===== src/rtl/median_filter_pkg.sv =====
// rtl/median_filter_pkg.sv - mode encoding, FSM states and 3-input order helpers
package median_filter_pkg;

    typedef enum logic [1:0] {
        MODE_MED  = 2'b00,
        MODE_MIN  = 2'b01,
        MODE_MAX  = 2'b10,
        MODE_MED2 = 2'b11
    } mode_e;

    typedef enum logic [2:0] {
        ST_IDLE  = 3'd0,
        ST_FETCH = 3'd1,
        ST_SORT  = 3'd2,
        ST_WRITE = 3'd3,
        ST_DONE  = 3'd4
    } state_e;

    // Helpers work on a wide word; callers zero-extend pixels and truncate back.
    localparam int MF_DW = 32;
    typedef logic [MF_DW-1:0] mf_word_t;

    function automatic mf_word_t min3(mf_word_t a, mf_word_t b, mf_word_t c);
        mf_word_t m;
        m = (a < b) ? a : b;
        return (m < c) ? m : c;
    endfunction

    function automatic mf_word_t max3(mf_word_t a, mf_word_t b, mf_word_t c);
        mf_word_t m;
        m = (a > b) ? a : b;
        return (m > c) ? m : c;
    endfunction

    function automatic mf_word_t med3(mf_word_t a, mf_word_t b, mf_word_t c);
        mf_word_t lo;
        mf_word_t hi;
        mf_word_t m;
        lo = (a < b) ? a : b;
        hi = (a < b) ? b : a;
        m  = (hi < c) ? hi : c;
        return (lo > m) ? lo : m;
    endfunction

endpackage


===== src/rtl/mfe_sort9.sv =====
// rtl/mfe_sort9.sv - 3-stage registered 9-tap median/min/max selector
import median_filter_pkg::*;

module mfe_sort9 #(
    parameter int PIX_W = 8
) (
    input  logic                  clk,
    input  logic                  reset,
    input  logic                  en_i,
    input  mode_e                 mode_i,
    input  logic [8:0][PIX_W-1:0] taps_i,
    output logic [PIX_W-1:0]      result_o
);

    logic [2:0][PIX_W-1:0] lo_q, md_q, hi_q;
    logic [PIX_W-1:0]      dlo_q, dmd_q, dhi_q, min_q, max_q, res_q;

    // Taps are row-major, so column c is taps c, 3+c, 6+c.
    always_ff @(posedge clk or posedge reset) begin
        if (reset) begin
            lo_q  <= '0;
            md_q  <= '0;
            hi_q  <= '0;
            dlo_q <= '0;
            dmd_q <= '0;
            dhi_q <= '0;
            min_q <= '0;
            max_q <= '0;
            res_q <= '0;
        end else if (en_i) begin
            for (int c = 0; c < 3; c++) begin
                lo_q[c] <= PIX_W'(min3(mf_word_t'(taps_i[c]), mf_word_t'(taps_i[3+c]), mf_word_t'(taps_i[6+c])));
                md_q[c] <= PIX_W'(med3(mf_word_t'(taps_i[c]), mf_word_t'(taps_i[3+c]), mf_word_t'(taps_i[6+c])));
                hi_q[c] <= PIX_W'(max3(mf_word_t'(taps_i[c]), mf_word_t'(taps_i[3+c]), mf_word_t'(taps_i[6+c])));
            end
            dlo_q <= PIX_W'(max3(mf_word_t'(lo_q[0]), mf_word_t'(lo_q[1]), mf_word_t'(lo_q[2])));
            dmd_q <= PIX_W'(med3(mf_word_t'(md_q[0]), mf_word_t'(md_q[1]), mf_word_t'(md_q[2])));
            dhi_q <= PIX_W'(min3(mf_word_t'(hi_q[0]), mf_word_t'(hi_q[1]), mf_word_t'(hi_q[2])));
            min_q <= PIX_W'(min3(mf_word_t'(lo_q[0]), mf_word_t'(lo_q[1]), mf_word_t'(lo_q[2])));
            max_q <= PIX_W'(max3(mf_word_t'(hi_q[0]), mf_word_t'(hi_q[1]), mf_word_t'(hi_q[2])));
            case (mode_i)
                MODE_MIN: res_q <= min_q;
                MODE_MAX: res_q <= max_q;
                default:  res_q <= PIX_W'(med3(mf_word_t'(dlo_q), mf_word_t'(dmd_q), mf_word_t'(dhi_q)));
            endcase
        end
    end

    assign result_o = res_q;

endmodule


===== src/rtl/median_filter_engine_p.sv =====
// rtl/median_filter_engine_p.sv - 3x3 median/min/max image filter engine
// Optional macro MEDIAN_FILTER_REPLICATE_BORDER_EN: clamp border taps instead of zero-filling.
import median_filter_pkg::*;

module median_filter_engine_p #(
    parameter int IMG_W = 128,
    parameter int IMG_H = 128,
    parameter int PIX_W = 8,
    parameter int AW    = $clog2(IMG_W*IMG_H)
) (
    input  logic             clk,
    input  logic             reset,
    input  logic             ready,
    input  logic [1:0]       mode,
    output logic             busy,
    output logic [AW-1:0]    iaddr,
    input  logic [PIX_W-1:0] idata,
    input  logic [PIX_W-1:0] data_rd,
    output logic [PIX_W-1:0] data_wr,
    output logic [AW-1:0]    addr,
    output logic             wen
);

    localparam int RB = $clog2(IMG_H);
    localparam int CB = $clog2(IMG_W);
    localparam int RW = RB + 2;
    localparam int CW = CB + 2;
    localparam logic [RB-1:0]        ROW_LAST = RB'(IMG_H - 1);
    localparam logic [CB-1:0]        COL_LAST = CB'(IMG_W - 1);
    localparam logic signed [RW-1:0] ROW_LIM  = RW'(IMG_H);
    localparam logic signed [CW-1:0] COL_LIM  = CW'(IMG_W);
    localparam logic signed [RW-1:0] ROW_M1   = '1;
    localparam logic signed [CW-1:0] COL_M1   = '1;

    state_e                state_q;
    mode_e                 mode_q;
    logic                  busy_q, wen_q;
    logic [AW-1:0]         addr_q;
    logic [RB-1:0]         row_q;
    logic [CB-1:0]         col_q;
    logic [3:0]            fcnt_q;
    logic [1:0]            scnt_q;
    logic [8:0][PIX_W-1:0] win_q;

    logic [1:0]            tap_r, tap_c;
    logic [3:0]            row_base;
    logic signed [RW-1:0]  tr;
    logic signed [CW-1:0]  tc;
    logic [RB-1:0]         cr;
    logic [CB-1:0]         cc;
    logic [PIX_W-1:0]      tap_d;
    logic [AW-1:0]         pix_addr;
    logic                  last_pix, fetch_last;
    logic                  unused_rd;

    assign unused_rd = ^data_rd;

    // Column 0 walks the whole window row-major; later columns fetch only the new right column.
    always_comb begin
        tap_r    = 2'd0;
        tap_c    = 2'd2;
        row_base = 4'd0;
        if (col_q == '0) begin
            tap_r    = (fcnt_q < 4'd3) ? 2'd0 : (fcnt_q < 4'd6) ? 2'd1 : 2'd2;
            row_base = (tap_r == 2'd0) ? 4'd0 : (tap_r == 2'd1) ? 4'd3 : 4'd6;
            tap_c    = 2'(fcnt_q - row_base);
        end else begin
            tap_r    = fcnt_q[1:0];
        end
    end

    assign tr = $signed({2'b00, row_q}) + $signed({{RB{1'b0}}, tap_r}) + ROW_M1;
    assign tc = $signed({2'b00, col_q}) + $signed({{CB{1'b0}}, tap_c}) + COL_M1;
    assign cr = tr[RW-1] ? '0 : (tr < ROW_LIM) ? tr[RB-1:0] : ROW_LAST;
    assign cc = tc[CW-1] ? '0 : (tc < COL_LIM) ? tc[CB-1:0] : COL_LAST;

    assign iaddr    = AW'(32'(cr) * IMG_W + 32'(cc));
    assign pix_addr = AW'(32'(row_q) * IMG_W + 32'(col_q));

`ifdef MEDIAN_FILTER_REPLICATE_BORDER_EN
    assign tap_d = idata;
`else
    logic tap_ok;
    assign tap_ok = !tr[RW-1] && (tr < ROW_LIM) && !tc[CW-1] && (tc < COL_LIM);
    assign tap_d  = tap_ok ? idata : '0;
`endif

    assign last_pix   = (row_q == ROW_LAST) && (col_q == COL_LAST);
    assign fetch_last = (col_q == '0) ? (fcnt_q == 4'd8) : (fcnt_q == 4'd2);

    always_ff @(posedge clk or posedge reset) begin
        if (reset) begin
            state_q <= ST_IDLE;
            mode_q  <= MODE_MED;
            busy_q  <= 1'b0;
            wen_q   <= 1'b0;
            addr_q  <= '0;
            row_q   <= '0;
            col_q   <= '0;
            fcnt_q  <= '0;
            scnt_q  <= '0;
            win_q   <= '0;
        end else begin
            case (state_q)
                ST_IDLE: begin
                    if (ready) begin
                        state_q <= ST_FETCH;
                        mode_q  <= mode_e'(mode);
                        busy_q  <= 1'b1;
                        row_q   <= '0;
                        col_q   <= '0;
                        fcnt_q  <= '0;
                    end
                end
                ST_FETCH: begin
                    if (col_q == '0) begin
                        win_q[fcnt_q] <= tap_d;
                    end else if (fcnt_q == 4'd0) begin
                        for (int r = 0; r < 3; r++) begin
                            win_q[3*r]   <= win_q[3*r+1];
                            win_q[3*r+1] <= win_q[3*r+2];
                        end
                        win_q[2] <= tap_d;
                    end else if (fcnt_q == 4'd1) begin
                        win_q[5] <= tap_d;
                    end else begin
                        win_q[8] <= tap_d;
                    end
                    if (fetch_last) begin
                        state_q <= ST_SORT;
                        scnt_q  <= '0;
                    end else begin
                        fcnt_q  <= fcnt_q + 4'd1;
                    end
                end
                ST_SORT: begin
                    if (scnt_q == 2'd2) begin
                        state_q <= ST_WRITE;
                        wen_q   <= 1'b1;
                        addr_q  <= pix_addr;
                    end else begin
                        scnt_q  <= scnt_q + 2'd1;
                    end
                end
                ST_WRITE: begin
                    wen_q  <= 1'b0;
                    fcnt_q <= '0;
                    if (last_pix) begin
                        state_q <= ST_DONE;
                        busy_q  <= 1'b0;
                    end else begin
                        state_q <= ST_FETCH;
                        if (col_q == COL_LAST) begin
                            col_q <= '0;
                            row_q <= row_q + 1'b1;
                        end else begin
                            col_q <= col_q + 1'b1;
                        end
                    end
                end
                ST_DONE: begin
                    state_q <= ST_IDLE;
                    row_q   <= '0;
                    col_q   <= '0;
                end
                default: state_q <= ST_IDLE;
            endcase
        end
    end

    mfe_sort9 #(.PIX_W(PIX_W)) u_sort9 (
        .clk      (clk),
        .reset    (reset),
        .en_i     (state_q == ST_SORT),
        .mode_i   (mode_q),
        .taps_i   (win_q),
        .result_o (data_wr)
    );

    assign busy = busy_q;
    assign wen  = wen_q;
    assign addr = addr_q;

endmodule


===== config.mk =====
export PLATFORM = ihp-sg13g2
export DESIGN_NAME = median_filter_engine_p
export DESIGN_NICKNAME = d
export VERILOG_FILES = /design/src/rtl/median_filter_pkg.sv /design/src/rtl/mfe_sort9.sv /design/src/rtl/median_filter_engine_p.sv
export SDC_FILE = /design/constraint.sdc
export NUM_CORES = 1
export LEC_CHECK = 0
export BUFFER_PORTS_ARGS = -buffer_cell sg13g2_buf_2
export CORE_UTILIZATION = 63
export DETAILED_ROUTE_END_ITERATION = 8
export PLACE_DENSITY = 0.87
export SYNTH_ARGS = -nofsm -noshare
export SYNTH_HDL_FRONTEND = slang
export SYNTH_SLANG_ARGS = --single-unit
export TNS_END_PERCENT = 1

===== constraint.sdc =====
create_clock -name clk -period 7.5 [get_ports clk]
set_input_delay 0.75 -clock clk [delete_from_list [all_inputs] [get_ports clk]]
set_output_delay 0.75 -clock clk [all_outputs]
set_load 0.01 [all_outputs]

Word level (Yosys, flattened, before mapping)
Cells that the tools add are included.

word-level totals
  bits in registers = 233
  latch bits = 0
  RAM bits = 0
  bits in read-only memories = 0
  input bits = 21
  output and inout bits = 38
  word-level logic and storage cells = 218
  memories = 0

operators by class
  $add $sub $neg = 11
  multipliers = 0
  div/mod/pow operators = 0
  magnitude comparators = 38
  equal/unequal tests = 23
  shifts and indexed selects = 0
  multiplexer cells = 83
  bitwise logic cells = 0
  reductions and logical operators = 30

operators with widths
  operator                                                       count
  8-bit 2-to-1 mux                                               43
  32-bit by 8-bit less-than comparator with 1-bit output         8
  32-bit by 8-bit > comparator with 1-bit output                 5
  8-bit by 32-bit > comparator with 1-bit output                 5
  72-bit bitwise mux                                             1
  8-bit less-than comparator                                     9
  72-bit 2-to-1 mux                                              1
  7-bit 2-to-1 mux                                               9
  7-bit case mux with 3 select lines                             2
  8-bit > comparator                                             5
  40-bit 2-to-1 mux                                              1
  8-bit demux with 4-bit select                                  1
  14-bit by 7-bit adder with 14-bit output                       2
  3-bit AND reduction                                            7
  2-bit != test, second input constant                           10
  9-bit by 1-bit adder with 9-bit output, second input constant  2
  9-bit less-than comparator, second input constant              2
  7-bit by 2-bit adder with 8-bit output                         2
  16-bit 2-to-1 mux                                              1
  8-bit case mux with 2 select lines                             1
  7-bit by 1-bit adder with 7-bit output, second input constant  2
  7-bit == test, second input constant                           2
  2-bit 2-to-1 mux                                               7
  3-bit 2-to-1 mux                                               4
  other kinds (31)                                               53

Longest topological paths before layout
  word-level depth = 17
  depth in mapped cells = 21
  gate-level depth less buffers = 14

Hierarchy
Synthesis repeated with hierarchy kept, for this count alone.

second synthesis, totals
  cell total of the unflattened synthesis = 2789
  area total of the unflattened synthesis = 36665.7 um^2

by module, submodules not included
  module                  instances  cells each  area an instance (um^2)  seq. area each (um^2)
  mfe_sort9               1          2120        25902.0                  5878.7
  median_filter_engine_p  1          669         10763.7                  5535.7

Worst setup path after synthesis
No wires, ideal clock.

  path type = flip-flop to flip-flop
  start point = register win_q[17] (netlist name)
  end point = register u_sort9.md_q[18] (netlist name)
  library setup time = 122 ps
  arrival = 2409 ps
  data required time = 7378 ps
  path slack = 4969 ps
  cell stages (with the launch flop) = 19
  path buffers = 4
  period minus slack after synthesis = 2531 ps
  path through = dfrbpq_1 -> buf_8 -> nor2b_2 -> a21oi_2 -> o21ai_1 -> a21o_1 -> buf_4 -> nand3_1 -> a221oi_1 -> a22oi_1 -> a221oi_1 -> buf_8 -> mux2_1 -> a221oi_1 -> nand4_1 -> a22oi_1 -> buf_8 -> mux2_1 -> mux2_1

on the way
  word-level cells in the longest chain between the ends = 6
  elaborated cells between the ends (all ways) = 7
  those cells by class = 3 x order compare; 4 x mux

ends and longest elaborated chain
  element                                                 line                                              text
  start: declaration                                      median_filter_engine_p.sv:43                      logic [8:0][PIX_W-1:0] win_q;
  start signal: indexed assignment                        median_filter_engine_p.sv:117                     win_q[fcnt_q] <= tap_d;
  start signal: indexed assignment                        median_filter_engine_p.sv:120                     win_q[3*r] <= win_q[3*r+1];
  start signal: indexed assignment                        median_filter_engine_p.sv:121                     win_q[3*r+1] <= win_q[3*r+2];
  8-bit less-than comparator                              median_filter_pkg.sv:39, median_filter_pkg.sv:40
  8-bit 2-to-1 mux                                        median_filter_pkg.sv:40                           hi = (a < b) ? b : a;
  32-bit by 8-bit less-than comparator with 1-bit output  median_filter_pkg.sv:41                           m = (hi < c) ? hi : c;
  8-bit 2-to-1 mux                                        median_filter_pkg.sv:41
  8-bit by 32-bit > comparator with 1-bit output          median_filter_pkg.sv:42                           return (lo > m) ? lo : m;
  8-bit 2-to-1 mux (*)                                    median_filter_pkg.sv:42
  end signal: indexed assignment                          mfe_sort9.sv:33                                   md_q[c] <= PIX_W'(med3(mf_word_t'(taps_i[c]), mf_word_t'(taps_i[3+c]), mf_word_t'(taps_i[6+c])));
  end: declaration                                        mfe_sort9.sv:15                                   logic [2:0][PIX_W-1:0] lo_q, md_q, hi_q;

Every way passes the cells marked *; elsewhere a longest branch is shown, timed or not.
A chain may end at the register's enable or synchronous reset.

Worst setup path after layout
  start point = register u_sort9.md_q[2] (netlist name)
  end point = register u_sort9.dmd_q[3]

on the way
  word-level cells in the longest chain between the ends = 6
  elaborated cells between the ends (all ways) = 7
  those cells by class = 3 x order compare; 4 x mux

ends and longest elaborated chain
  element                                                 line                                              text
  8-bit less-than comparator                              median_filter_pkg.sv:39, median_filter_pkg.sv:40
  8-bit 2-to-1 mux                                        median_filter_pkg.sv:40
  32-bit by 8-bit less-than comparator with 1-bit output  median_filter_pkg.sv:41
  8-bit 2-to-1 mux                                        median_filter_pkg.sv:41
  8-bit by 32-bit > comparator with 1-bit output          median_filter_pkg.sv:42
  8-bit 2-to-1 mux (*)                                    median_filter_pkg.sv:42
  end signal: assignment                                  mfe_sort9.sv:37                                   dmd_q <= PIX_W'(med3(mf_word_t'(md_q[0]), mf_word_t'(md_q[1]), mf_word_t'(md_q[2])));
  end: declaration                                        mfe_sort9.sv:16                                   logic [PIX_W-1:0] dlo_q, dmd_q, dhi_q, min_q, max_q, res_q;

Marks and branches as above.

==> impl_metrics.json <==
{
  "yosys-top-cells-area": "dfrbpq_1, mux2_1, o21ai_1",
  "clk_latency_ps": 300,
  "numClockSinks": 233,
  "clkTransAtPathRegs_ps": 30,
  "gr-total-overflow": 0,
  "r2r_slack_ps": 3920,
  "rows": 63,
  "run_status": "complete, no violations",
  "hp-class": "reg2reg",
  "syn_area_mm2": 0.0364,
  "drt_iter0_drc": 1808,
  "reg2reg_to": "u_sort9.dmd_q[3]$_DFFE_PP0P_",
  "rsz0062_at_grt": "no",
  "synth_ff_type": "dfrbpq_1",
  "synth_warnings": 1,
  "vias_per_cell": 7.49,
  "ys_ff_latch": 233,
  "antenna-diode-count": 0,
  "cts_inserted_buffers": 39,
  "criticalPathCategory": "reg2reg",
  "cts_buffer_depth": 3,
  "core_mm2": 0.0572,
  "syn-mean-instance-area_um2": 13.2,
  "start_util_pct": 63.6,
  "r2r_cells": 16,
  "maxCapViolations": 0,
  "setup_ws_ps": 3920,
  "dpl_worst_slack_ps": 3970,
  "ctsResizeCount": 0,
  "hold_viol": 0,
  "cts_setup_buffers": 0,
  "antenna_found_initial": 0,
  "ioPinCount": 59,
  "hold_depth": 2,
  "drive_gt1_share_pct": 4.81,
  "final_max_slew_viol_count": 0,
  "synth_most_common_cell": "o21ai_1",
  "grt_pass1_wl_mm": 118,
  "drt-total-wl_mm": 75.6,
  "die_w_um": 275,
  "cpPeakStageDelay_ps": 510,
  "synth_common_cells": "o21ai_1, nand2_1, dfrbpq_1, buf_1, nor2_1",
  "cp_slowest_cell": "nor3_1",
  "setup_violations": 0,
  "fmax_mhz": 279,
  "drv_fanout": 0,
  "post_drt_wl_per_cell_um": 28.8,
  "grt_max_degree": 9,
  "dp_hpwl_mm": 58.6,
  "drtAntennaViolNets": 0,
  "fin_crit_sh_pct": 47.7,
  "critical_path.cell_chain": "nor2b_1 -> a221oi_1 -> a221oi_1 -> a21oi_1 -> nor3_1 -> buf_1 -> mux2_1 -> nand2_1 -> a21o_1 -> and2_1 -> buf_1 -> a221oi_1 -> nor4_1 -> nor3_1 -> mux2_1 -> mux2_1",
  "regToRegStartpoint": "u_sort9.md_q[2]$_DFFE_PP0P_",
  "seq_area_frac_synth_pct": 31.4,
  "worst_slew_pin_slew_ps": 712,
  "worstHoldEndpoint": "addr[13]$_DFFE_PP0P_",
  "setup_tns_ps": 0,
  "num_vias": 19600,
  "area_delta_synth_final_pct": -1.23,
  "path_buf_inv": 2,
  "start_kind": "flip-flop",
  "cts-root-buf": "buf_8",
  "die_y_um": 275,
  "htreeDepth": 3,
  "synth_top_cell_area_share_pct": 31.4,
  "path_max_fanout": 8,
  "yosys.area.top_type": "dfrbpq_1",
  "remaining_drc_errors": 0,
  "syn_inst": 2748,
  "io_buffers": 50,
  "nWellTaps": 0,
  "ctsHoldBuffers": 0,
  "required_ps": 7680,
  "fin_worst_skew_ps": 14.3,
  "synth_nets": 2769,
  "path_delay_family": "simple AND/OR/NAND/NOR gates",
  "nets": 2641,
  "cts_tree": "built",
  "ys_types": 39,
  "layout_min_cycle_time_ps": 3580,
  "grt_pass1_vias": 18200,
  "dr.pass1.iters": 5,
  "slew_headroom_pct": 71.6,
  "hold_path_startpoint": "addr[13]$_DFFE_PP0P_",
  "critPathCaptureType": "flip-flop",
  "crit_arrival_ps": 3750,
  "gp_congestion": 0.510,
  "grt_usage_pct": 12.6,
  "die_area_mm2": 0.0758
}
==> area by class of cell <==
cell class / instances / area (um2)
clock inverters: 1 / 5.44
inverters: 180 / 1010
multi-input cells: 1941 / 20100
clock buffers: 42 / 1710
repair buffers: 225 / 1720
fillers: 2907 / 21200
flip-flops and latches: 233 / 11400
==> stage by stage <==
step | util (%) | hold WS, ps | instances | area [um2]
final | 62.9 | 279 | 2622 | 35900
after global routing | 62.9 | 295 | 2622 | 35900
after CTS | 62.9 | 283 | 2622 | 35900
after detailed placement | 59.9 | 277 | 2579 | 34200
after global placement | 59.9 | 273 | 2579 | 34200
after floorplan | - | 263 | 2748 | 36400
==> kinds of logic after synthesis <==
group / share of synthesized area [%]
AND/OR/NAND/NOR: 22.3
buffers and inverters: 13.4
multiplexers: 10.0
XOR/XNOR: 1.44
AO/OA/AOI/OAI: 21.4
flip-flops: 31.4
==> sequential cells by signal, indices dropped and copies added (netlist names), 2 cells and up <==
name,cells
u_sort9.dhi_q,8
u_sort9.result_o,8
addr,14
u_sort9.min_q,8
fcnt_q,4
col_q,7
u_sort9.max_q,8
mode_q,2
u_sort9.dmd_q,8
state_q,3
scnt_q,2
u_sort9.lo_q,24
u_sort9.dlo_q,8
row_q,7
u_sort9.hi_q,24
u_sort9.md_q,24
win_q,72
==> layout by cell type, fill, tap and decap left out, types with 24 or more instances in the layout <==
cell type and n:
and2_1 52, a22oi_1 119, a21o_1 52, a21oi_1 221, nand3_1 96, inv_1 173, buf_16 33, dfrbpq_1 233
buf_2 50, or2_1 33, a221oi_1 84, o21ai_1 271, nand2b_1 66, nand4_1 24, nor2b_1 56, nor3_1 58
nor2_1 222, mux2_1 201, nand2_1 251, buf_1 175
==> how the worst max path moves through the flow <==
stage	slack, ps	startpoint	cells after the start	end
after floorplan	2600	reset	1	addr[0]$_DFFE_PP0P_
after global placement	4180	u_sort9.md_q[2]$_DFFE_PP0P_	16	u_sort9.dmd_q[3]$_DFFE_PP0P_
after detailed placement	3970	u_sort9.md_q[2]$_DFFE_PP0P_	16	u_sort9.dmd_q[3]$_DFFE_PP0P_
after CTS	3940	u_sort9.md_q[2]$_DFFE_PP0P_	16	u_sort9.dmd_q[0]$_DFFE_PP0P_
after global routing	3640	u_sort9.md_q[2]$_DFFE_PP0P_	16	u_sort9.dmd_q[3]$_DFFE_PP0P_
final	3920	u_sort9.md_q[2]$_DFFE_PP0P_	16	u_sort9.dmd_q[3]$_DFFE_PP0P_
==> metal layers <==
metal | vias up | wire, um | global-route usage, % | part of all wire [%]
Metal5 | - | 197 | 0 | 0.26
Metal4 | 33 | 8150 | 1.34 | 11
Metal3 | 1286 | 31000 | 18.3 | 41
Metal1 | 9303 | - | - | -
Metal2 | 9021 | 36300 | 32.5 | 48
==> worst min-delay path, cell delays in order (launching register included) <==
cell      delay [ps]
dfrbpq_1         170
nand2_1           40
o21ai_1           40
Power is not shown: default switching activity piles up to over one toggle a cycle in this logic, so the estimate is an artifact.
